==> src/rtl/seg_pkg.sv <==
// Shared constants, pending-buffer state type and saturating increment
// for the per-segment event counter.
package seg_pkg;

    localparam int NUM_SEGS      = 6;
    localparam int CNT_W_DEFAULT = 5;

    typedef enum logic {
        PEND_EMPTY = 1'b0,
        PEND_FULL  = 1'b1
    } pend_state_e;

    // Adds one when inc is set, but holds at max_val instead of wrapping.
    function automatic logic [31:0] sat_inc(
        input logic [31:0] val,
        input logic        inc,
        input logic [31:0] max_val
    );
        logic [31:0] res;
        if (inc && (val < max_val)) begin
            res = val + 32'd1;
        end else begin
            res = val;
        end
        return res;
    endfunction

endpackage

==> src/rtl/seg_sync_edge.sv <==
// One raw event line: two-flop synchroniser followed by a registered
// rising-edge detector (one-cycle pulse per clean low-to-high transition).
module seg_sync_edge (
    input  logic dclk,
    input  logic clr,
    input  logic d,
    output logic rise
);

    logic s1_q, s2_q, s3_q, rise_q;
    logic s1_d, s2_d, s3_d, rise_d;

    always_comb begin
        s1_d   = d;
        s2_d   = s1_q;
        s3_d   = s2_q;
        rise_d = s2_q & ~s3_q;
    end

    // s1/s2 form the synchroniser; s3 is the delayed copy for edge detection.
    always_ff @(posedge dclk) begin
        if (clr) begin
            s1_q   <= 1'b0;
            s2_q   <= 1'b0;
            s3_q   <= 1'b0;
            rise_q <= 1'b0;
        end else begin
            s1_q   <= s1_d;
            s2_q   <= s2_d;
            s3_q   <= s3_d;
            rise_q <= rise_d;
        end
    end

    assign rise = rise_q;

endmodule

==> src/rtl/seg_event_counter.sv <==
// Counts synchronised rising edges per segment over a fixed window and
// releases each finished window's counts to the display only on a vsync fall.
module seg_event_counter
    import seg_pkg::*;
#(
    parameter int WINDOW_CYCLES = 25_000_000,
    parameter int CNT_W         = CNT_W_DEFAULT
) (
    input  logic                dclk,
    input  logic                clr,
    input  logic [NUM_SEGS-1:0] seg_in,
    input  logic                vsync_in,
    output logic [CNT_W-1:0]    seg1countout,
    output logic [CNT_W-1:0]    seg2countout,
    output logic [CNT_W-1:0]    seg3countout,
    output logic [CNT_W-1:0]    seg4countout,
    output logic [CNT_W-1:0]    seg5countout,
    output logic [CNT_W-1:0]    seg6countout,
    output logic                window_done,
    output logic                overrun
);

    localparam int              WC_W    = $clog2(WINDOW_CYCLES);
    localparam logic [WC_W-1:0] WC_LAST = WC_W'(WINDOW_CYCLES - 1);
    localparam logic [31:0]     SAT_MAX = 32'((1 << CNT_W) - 1);

    logic [NUM_SEGS-1:0]            ev;
    logic [WC_W-1:0]                wcnt_q, wcnt_d;
    logic [NUM_SEGS-1:0][CNT_W-1:0] acc_q, acc_d;
    logic [NUM_SEGS-1:0][CNT_W-1:0] pend_q, pend_d;
    logic [NUM_SEGS-1:0][CNT_W-1:0] out_q, out_d;
    pend_state_e                    state_q, state_d;
    logic                           vs_prev_q, vs_prev_d;
    logic                           window_done_q, window_done_d;
    logic                           overrun_q, overrun_d;
    logic                           close;
    logic                           vs_fall;

    for (genvar g = 0; g < NUM_SEGS; g++) begin : g_seg
        seg_sync_edge u_sync (
            .dclk (dclk),
            .clr  (clr),
            .d    (seg_in[g]),
            .rise (ev[g])
        );
    end

    always_comb begin
        close         = (wcnt_q == WC_LAST);
        vs_fall       = vs_prev_q & ~vsync_in;
        vs_prev_d     = vsync_in;
        window_done_d = close;
        state_d       = state_q;
        pend_d        = pend_q;
        out_d         = out_q;
        overrun_d     = overrun_q;

        if (close) begin
            wcnt_d = '0;
        end else begin
            wcnt_d = wcnt_q + WC_W'(1);
        end

        // An event landing on the close cycle still belongs to the closing window.
        for (int i = 0; i < NUM_SEGS; i++) begin
            if (close) begin
                pend_d[i] = CNT_W'(sat_inc(32'(acc_q[i]), ev[i], SAT_MAX));
                acc_d[i]  = '0;
            end else begin
                acc_d[i]  = CNT_W'(sat_inc(32'(acc_q[i]), ev[i], SAT_MAX));
            end
        end

        case (state_q)
            PEND_EMPTY: begin
                if (close) begin
                    state_d = PEND_FULL;
                end else begin
                    state_d = PEND_EMPTY;
                end
            end
            PEND_FULL: begin
                // A display on the same cycle as a close consumes the old result, so no overrun.
                if (vs_fall) begin
                    out_d = pend_q;
                    if (close) begin
                        state_d = PEND_FULL;
                    end else begin
                        state_d = PEND_EMPTY;
                    end
                end else if (close) begin
                    overrun_d = 1'b1;
                    state_d   = PEND_FULL;
                end else begin
                    state_d   = PEND_FULL;
                end
            end
            default: begin
                state_d = PEND_EMPTY;
            end
        endcase
    end

    always_ff @(posedge dclk) begin
        if (clr) begin
            wcnt_q        <= '0;
            acc_q         <= '0;
            pend_q        <= '0;
            out_q         <= '0;
            state_q       <= PEND_EMPTY;
            vs_prev_q     <= 1'b0;
            window_done_q <= 1'b0;
            overrun_q     <= 1'b0;
        end else begin
            wcnt_q        <= wcnt_d;
            acc_q         <= acc_d;
            pend_q        <= pend_d;
            out_q         <= out_d;
            state_q       <= state_d;
            vs_prev_q     <= vs_prev_d;
            window_done_q <= window_done_d;
            overrun_q     <= overrun_d;
        end
    end

    assign seg1countout = out_q[0];
    assign seg2countout = out_q[1];
    assign seg3countout = out_q[2];
    assign seg4countout = out_q[3];
    assign seg5countout = out_q[4];
    assign seg6countout = out_q[5];
    assign window_done  = window_done_q;
    assign overrun      = overrun_q;

endmodule

==> config.mk <==
export PLATFORM = ihp-sg13g2
export DESIGN_NAME = seg_event_counter
export DESIGN_NICKNAME = d
export VERILOG_FILES = /design/src/rtl/seg_pkg.sv /design/src/rtl/seg_sync_edge.sv /design/src/rtl/seg_event_counter.sv
export SDC_FILE = /design/constraint.sdc
export NUM_CORES = 1
export LEC_CHECK = 0
export ABC_AREA = 0
export BUFFER_PORTS_ARGS = -buffer_cell sg13g2_buf_4
export CORE_ASPECT_RATIO = 1.1
export CORE_MARGIN = 22
export CORE_UTILIZATION = 34
export CTS_CLUSTER_SIZE = 4
export DETAILED_ROUTE_END_ITERATION = 8
export SLEW_MARGIN = 40
export SYNTH_ARGS = -nofsm -noshare
export SYNTH_HDL_FRONTEND = slang
export SYNTH_SLANG_ARGS = --single-unit
==> constraint.sdc <==
create_clock -name dclk -period 1.5 [get_ports dclk]
set_input_delay 0.15 -clock dclk [delete_from_list [all_inputs] [get_ports dclk]]
set_output_delay 0.15 -clock dclk [all_outputs]
set_load 0.01 [all_outputs]
Word-level counts from Yosys, hierarchy flattened

Cells that the tools add are included.

Register bits after elaboration: 143
Input port bits: 9
Output and inout port bits: 32
Logic and storage cells: 95

Add/sub/neg operators: 7
Order comparisons: 6
Equal/unequal tests: 1
Multiplexer cells: 9
Bitwise gates (word level): 16
Reductions and logical operators: 9

Operators with widths:

| operator                                                        | count |
|---|---|
| 5-bit by 1-bit adder with 5-bit output, second input constant   | 6 |
| 5-bit less-than comparator, second input constant               | 6 |
| 5-bit 2-to-1 mux                                                | 6 |
| 25-bit by 1-bit adder with 25-bit output, second input constant | 1 |
| 25-bit equality test, second input constant                     | 1 |
| 1-bit NOT                                                       | 9 |
| 1-bit bitwise AND                                               | 7 |
| 1-bit logical AND                                               | 6 |
| 3-bit AND reduction                                             | 1 |
| 1-bit 2-to-1 mux                                                | 2 |
| 1-bit one-hot mux with 2 select lines                           | 1 |
| 2-bit AND reduction                                             | 1 |
| 2-bit OR reduction                                              | 1 |

Logic depth before layout (Yosys ltp)

Gate-level depths: netlist of the first run.

Depth after elaboration: 4
Depth in mapped cells: 9
Gate-level depth less buffers: 4

Modules after synthesis

A second synthesis of the first run with hierarchy kept.

Cells, all modules: 668
Area total of the unflattened synthesis: 12116.5 um^2

Modules (own cells, without submodules):

| module            | times used | cells an instance | area an instance (um^2) | seq. area each (um^2) |
|---|---|---|---|---|
| seg_event_counter | 1          | 614               | 10657.7                 | 5829.7 |
| seg_sync_edge     | 6          | 9                 | 243.1                   | 196.0 |

Worst setup path after synthesis of the first run

No wires, ideal clock.

Path type: reg2reg
Start point: register wcnt_q[0]
End point: register pend_q[10] (netlist name)
Setup time: 0.118 ns
Data arrival time: 1.184 ns
Data required time: 1.382 ns
Slack: 0.198 ns
Cell stages (with the launch flop): 10
Path buffers: 5
Clock period less this slack: 1.302 ns
Cell sequence: dfrbpq_1 buf_8 and4_1 buf_8 and4_1 buf_8 nand4_1 buf_4 buf_8 mux2_1

Longest elaborated chain between the ends: 1

RTL lines:

| item                   | RTL line                 | text |
|---|---|---|
| from (decl)            | seg_event_counter.sv:28  | `logic [WC_W-1:0] wcnt_q, wcnt_d;` |
| from (signal assigned) | seg_event_counter.sv:115 | `wcnt_q <= wcnt_d;` |
| 25-bit equality test   | seg_event_counter.sv:49  | `close = (wcnt_q == WC_LAST);` |
| to (signal assigned)   | seg_event_counter.sv:117 | `pend_q <= pend_d;` |
| to (decl)              | seg_event_counter.sv:30  | `logic [NUM_SEGS-1:0][CNT_W-1:0] pend_q, pend_d;` |

Every way passes these cells.
A chain may end at the register's enable or synchronous reset.

Worst setup path in the final report of the first run

Start point: register wcnt_q[20]
End point: register pend_q[3] (netlist name)

Same word-level chain as after synthesis.

==> results of run 1 <==
## area by class of cell
type | instances | area share (%)
sequential | 143 | 45.5
multi-input combinational | 446 | 29.4
clock buffer | 49 | 9.78
timing repair buffer | 113 | 7.79
tie | 143 | 6.75
clock inverter | 15 | 0.531
inverter | 7 | 0.248
## worst max path at each step
| stage | end | slack, ns | cells past startpoint |
|---|---|---|---|
| 2_1_floorplan | pend_q[10] | 0.20 | 9 |
| 4_1_cts | pend_q[3] | 0.14 | 6 |
| 3_3_place_gp | wcnt_q[13] | 0.19 | 6 |
| 5_1_grt | pend_q[3] | 0.02 | 6 |
| 6_report | pend_q[3] | 0.16 | 6 |
| 3_5_place_dp | pend_q[3] | 0.14 | 6 |
## synth_stat cells (8+ instances only)
cell and number:
and3_1 14, xnor2_1 8, nand2_1 79, nor3_1 47
a221oi_1 8, a21oi_1 43, nand3_1 13, nor2b_1 59
o21ai_1 16, dfrbpq_1 143, nor4_1 18, buf_1 32
mux2_1 31, nor2_1 30, and4_1 17, buf_2 9
and2_1 15, nand4_1 14
## per-layer routing
metal | GRT usage [%] | part of all wire [%] | up-vias | routed length, um
Metal1 | - | - | 2734 | -
Metal4 | 0.0494 | 0.89 | 0 | 161
Metal2 | 12.5 | 57 | 2066 | 10400
Metal5 | 0 | 0 | - | 0
Metal3 | 6.94 | 42 | 42 | 7600
## power by group through the flow
stage	registers (mW)	clock network [mW]	logic [mW]
6_report	5.22	4.55	0.155
5_1_grt	5.22	4.81	0.180
4_1_cts	5.22	4.63	0.152
3_5_place_dp	5.26	0	0.140
3_3_place_gp	5.26	0	0.140
2_1_floorplan	5.26	0	0.102
## repair_timing
action	4_1_cts	5_1_grt
hold buffers	7	0
endpoints found under the setup margin	0	0
hold endpoints to repair	7	0
## worst max-delay path: stages (launching register included)
cell and delay, ns:
dfrbpq_1 0.22, and4_1 0.22, and4_1 0.19, nand4_1 0.11, buf_2 0.17, buf_2 0.16, mux2_1 0.16
## cells in the final DEF (no fill, tap or decap), types with 17 or more instances in the layout
| cell | instances |
|---|---|
| a21oi_1 | 43 |
| and4_1 | 17 |
| buf_1 | 53 |
| buf_4 | 40 |
| buf_8 | 33 |
| dfrbpq_1 | 143 |
| inv_1 | 22 |
| mux2_1 | 31 |
| nand2_1 | 79 |
| nor2_1 | 30 |
| nor2b_1 | 59 |
| nor3_1 | 47 |
| nor4_1 | 18 |
| tiehi | 143 |
## kinds of logic after synthesis
kind of cell / count (synthesis)
and+or+nand+nor: 326
other: 1
xor gates and xnor gates: 15
buffers and inverters: 57
muxes: 31
DFF: 143
AOI/OAI and AO/OA: 74
## registers in the layout, summed over array words and instances, names as in the netlist, 6 cells and up
signal             count
g_seg.u_sync.s3_q      6
wcnt_q                25
acc_q                 30
g_seg.u_sync.s1_q      6
g_seg.u_sync.s2_q      6
pend_q                30
g_seg.u_sync.rise      6
## per-stage QoR
step	power, mW	util [%]	hold slack (ns)	cell area, um^2
3_5_place_dp	5.40	38.8	0.217	13700
6_report	9.93	43.6	0.0698	15400
2_1_floorplan	5.36	-	0.214	13100
5_1_grt	10.2	43.6	0.0746	15400
4_1_cts	10.0	43.6	0.0690	15400
3_3_place_gp	5.40	38.8	0.218	13700
==> flow_summary.json, run 1 <==
{
  "status": "complete, but fails checks",
  "violations": "fanout limit",
  "p_comb_share_pct": 1.6,
  "clkPwrFrac_pct": 45.8,
  "antenna_found_initial": 0,
  "crit_required_ns": 1.75,
  "tightest_slew_ns": 0.404,
  "hold_class": "input pin to flop",
  "cts_tree": "built",
  "cts_root_buffer": "buf_8",
  "min-delay-start": "clr",
  "synth_warnings": 1,
  "synth_compound_area_share_pct": 6.13,
  "vdd.ir_drop.worst_mv": 4.75,
  "grt_pass1_vias": 4990,
  "cts_resized": 0,
  "worst_slack_ns": 0.157,
  "r2r_start": "wcnt_q[20]",
  "vias": 4842,
  "slew_headroom_pct": 83.9,
  "r2r_slack_ns": 0.16,
  "synth_area_mm2": 0.0121,
  "hold_end": "wcnt_q[4]",
  "hold_viol_final": 0,
  "clkSinkCount": 143,
  "drtIter0Drc": 199,
  "synthDistinctLibCells": 29,
  "path_clk_slew_ns": 0.03,
  "worstSetupPathType": "flop to flop",
  "switchingPower_mw": 1.47,
  "p_int_mw": 8.45,
  "ys_top_cells_by_area": "dfrbpq_1 58%, nand2_1 4.7%, mux2_1 4.7%",
  "num_rows": 52,
  "synth_top_cell_by_area": "dfrbpq_1",
  "dpl.cell_count": 845,
  "synthSimpleGateAreaFrac_pct": 24.8,
  "period_needed_ns": 1.34,
  "multi_input_comb_area_mm2": 0.00452,
  "tns_ns": 0,
  "critPathMaxFanout": 8,
  "r2r_cells": 6,
  "drt_wl_total_mm": 18.1,
  "regArea_mm2": 0.00701,
  "nets": 912,
  "drive_gt1_share_pct": 11.1,
  "fin_crit_sh_pct": 89.5,
  "instances_no_fill": 916,
  "io_buffers": 40,
  "grt_overflow": 0,
  "synth_comb_area_leader": "simple AND/OR/NAND/NOR gates",
  "rsz0062_at_grt": "false",
  "clock_path_buffers": 3,
  "grtUsageTotal_pct": 4.70,
  "cp.arrival_ns": 1.59,
  "wl_per_cell_um": 19.8,
  "syn_area_per_cell_um2": 18.7,
  "n_antenna_cell": 0,
  "drv_fanout": 1,
  "dr.pass1.iters": 4,
  "dp_hpwl_mm": 13.3,
  "dp_worst_setup_slack_ns": 0.145,
  "cts_buffers": 49,
  "grt_max_degree": 17,
  "r2r_end": "pend_q[3]",
  "n_tap_cell": 0,
  "cts_htree_levels": 5,
  "fin_worst_skew_ns": 0.00581,
  "postSynthCellCount": 647,
  "cp-end-kind": "flop",
  "drc": 0,
  "core_area_mm2": 0.0353,
  "grt_pass1_wl_mm": 29.9,
  "vias_per_cell": 5.29,
  "ios": 41,
  "p_leak_nw": 1340,
  "initial_core_util_pct": 34.2,
  "drv_cap": 0,
  "hold_path_depth": 3,
  "timing.fmax_ghz": 0.745,
  "synthMuxAreaShare_pct": 4.66,
  "seq_power_share_pct": 52.6,
  "syn2layout_area_growth_pct": 27.4,
  "synth_xor_area_share_pct": 1.80,
  "finalMaxSlewViolations": 0,
  "post-cts-setup-buffers": 0,
  "die-area_mm2": 0.0541,
  "p_sw_share_pct": 14.8,
  "startpoint_type": "flop",
  "final.fill_count": 2090,
  "insertion_delay_ns": 0.37,
  "yosysTopAreaCellShare_pct": 58.0,
  "die_w_um": 224,
  "globalplace.congestion": 0.496,
  "antenna_left": 0,
  "setup_viol": 0,
  "synthFlopType": "dfrbpq_1",
  "ys_seq_area_share_pct": 58.0,
  "die_h_um": 242,
  "worstSetupStartpoint": "wcnt_q[20]",
  "synth-seq-cells": 143,
  "p_per_area_mw_per_mm2": 645
}
No activity file was read; power rests on OpenSTA's default activity.
==> run 2: changes to the inputs <==
Settings changed: CORE_UTILIZATION 34 to 53, CTS_CLUSTER_SIZE 4 to not set, PLACE_DENSITY set to 0.74.
==> flow_summary.json, run 2 (synthesis gave the netlist of run 1 again) <==
{
  "hold_viol_final": 0,
  "cts_root_buffer": "buf_8",
  "grt_max_degree": 17,
  "wl_per_cell_um": 21.2,
  "cts_htree_levels": 5,
  "hold_class": "flop to flop",
  "worstSetupStartpoint": "wcnt_q[18]",
  "drv_cap": 0,
  "critPathMaxFanout": 7,
  "syn2layout_area_growth_pct": 27.4,
  "worstSetupPathType": "flop to flop",
  "grtUsageTotal_pct": 6.93,
  "fin_crit_sh_pct": 96.7,
  "crit_required_ns": 1.75,
  "finalMaxSlewViolations": 0,
  "r2r_start": "wcnt_q[18]",
  "vias": 5067,
  "dp_hpwl_mm": 14.2,
  "io_buffers": 40,
  "num_rows": 41,
  "regArea_mm2": 0.00701,
  "tns_ns": 0,
  "worst_slack_ns": 0.0501,
  "critPathSlowestCell": "and4_1",
  "setup_viol": 0,
  "cp.arrival_ns": 1.70,
  "die-area_mm2": 0.0380,
  "status": "complete, but fails checks",
  "hold_end": "g_seg[2].u_sync.rise",
  "multi_input_comb_area_mm2": 0.00452,
  "p_leak_nw": 536,
  "die_w_um": 188,
  "drv_fanout": 1,
  "min-delay-start": "g_seg[2].u_sync.s3_q",
  "grt_pass1_wl_mm": 31.5,
  "most-common-layout-cells": "143 x dfrbpq_1, 143 x tiehi, 79 x nand2_1, 59 x nor2b_1, 47 x nor3_1",
  "drive_gt1_share_pct": 11.6,
  "path_clk_slew_ns": 0.02,
  "tightest_slew_ns": 0.335,
  "place_area_mm2": 0.0137,
  "fin_worst_skew_ns": 0.00543,
  "period_needed_ns": 1.45,
  "instances_no_fill": 913,
  "dp_worst_setup_slack_ns": 0.0832,
  "nets": 909,
  "drt_wl_total_mm": 19.3,
  "slew_headroom_pct": 86.6,
  "hold_path_depth": 1,
  "violations": "fanout limit",
  "p_total_mw": 9.92,
  "cp-end-kind": "flop",
  "final_area_mm2": 0.0154,
  "clkSinkCount": 143,
  "die_h_um": 202,
  "drtIter0Drc": 296,
  "dr.pass1.iters": 4,
  "r2r_slack_ns": 0.05,
  "initial_core_util_pct": 54.3,
  "antenna_found_initial": 0,
  "p_per_area_mw_per_mm2": 644,
  "n_tap_cell": 0,
  "drc": 0,
  "cp_cell_sequence": "and4_1, and4_1, nand4_1, buf_2, buf_2, buf_1, mux2_1",
  "timing.fmax_ghz": 0.690,
  "cts_buffers": 49,
  "insertion_delay_ns": 0.37,
  "r2r_end": "pend_q[26]",
  "globalplace.congestion": 0.517,
  "cts_tree": "built",
  "core_area_mm2": 0.0222,
  "n_antenna_cell": 0,
  "dpl.cell_count": 840,
  "vias_per_cell": 5.55,
  "grt_overflow": 0,
  "ios": 41,
  "slowest_delay_ns": 0.24,
  "r2r_cells": 7,
  "antenna_left": 0,
  "startpoint_type": "flop",
  "final.fill_count": 993,
  "vdd.ir_drop.worst_mv": 21.6,
  "clock_path_buffers": 3,
  "largest_registers": "acc_q (30), pend_q (30), wcnt_q (25)",
  "grt_pass1_vias": 5038
}
==> run 2: cell count changes in the layout (fill, tap and decap cells not counted), sizes merged <==
cell / delta
dlygate4sd3: +1
buf: -4
==> run 2: report_power, final <==
group	switching, mW	internal, mW	total [mW]
sequential	0.0161	5.21	5.22
combinational	0.102	0.0557	0.158
clock	1.35	3.19	4.53
total	1.46	8.45	9.92
==> run 2: critical path, delay by kind of cell, from the launching register on <==
kind	cells	cell delay, ns
buffers and inverters	3	0.39
DFF	1	0.21
muxes	1	0.16
and+or+nand+nor	3	0.56
==> run 2: what timing repair did <==
item | 4_1_cts | 5_1_grt
endpoints found under the setup margin | 0 | 22
hold buffers | 8 | 0
hold endpoints to repair | 9 | 0
gates resized for setup | 0 | 1
setup buffers | 0 | 1
==> run 2: through the flow <==
| step | hold WS (ns) | util (%) |
|---|---|---|
| floorplan | 0.214 | - |
| global placement | 0.219 | 61.4 |
| detailed placement | 0.220 | 61.4 |
| CTS | 0.218 | 69.1 |
| global route | 0.227 | 69.2 |
| finish | 0.222 | 69.2 |
==> run 2: area by class of cell <==
cell class	count	share of cell area, %
inverters	7	0.248
multi-input cells	446	29.4
repair buffers	110	7.82
clock inverters	15	0.531
clock buffers	49	9.78
tie cells	143	6.75
flip-flops and latches	143	45.5
==> run 2: per-layer routing <==
layer / wire length [um] / share of wire (%) / global-route usage, % / up-vias
Metal5: 0 / 0 / 0 / -
Metal3: 7410 / 38 / 9.35 / 120
Metal1: - / - / - / 2722
Metal4: 667 / 3.5 / 0.163 / 0
Metal2: 11200 / 58 / 19.4 / 2225
==> run 2: worst max path at each step <==
stage | to | cells past startpoint
after floorplan | pend_q[10] | 9
after global placement | pend_q[1] | 6
after detailed placement | pend_q[3] | 6
after CTS | pend_q[8] | 6
after global routing | pend_q[26] | 7
final | pend_q[26] | 7
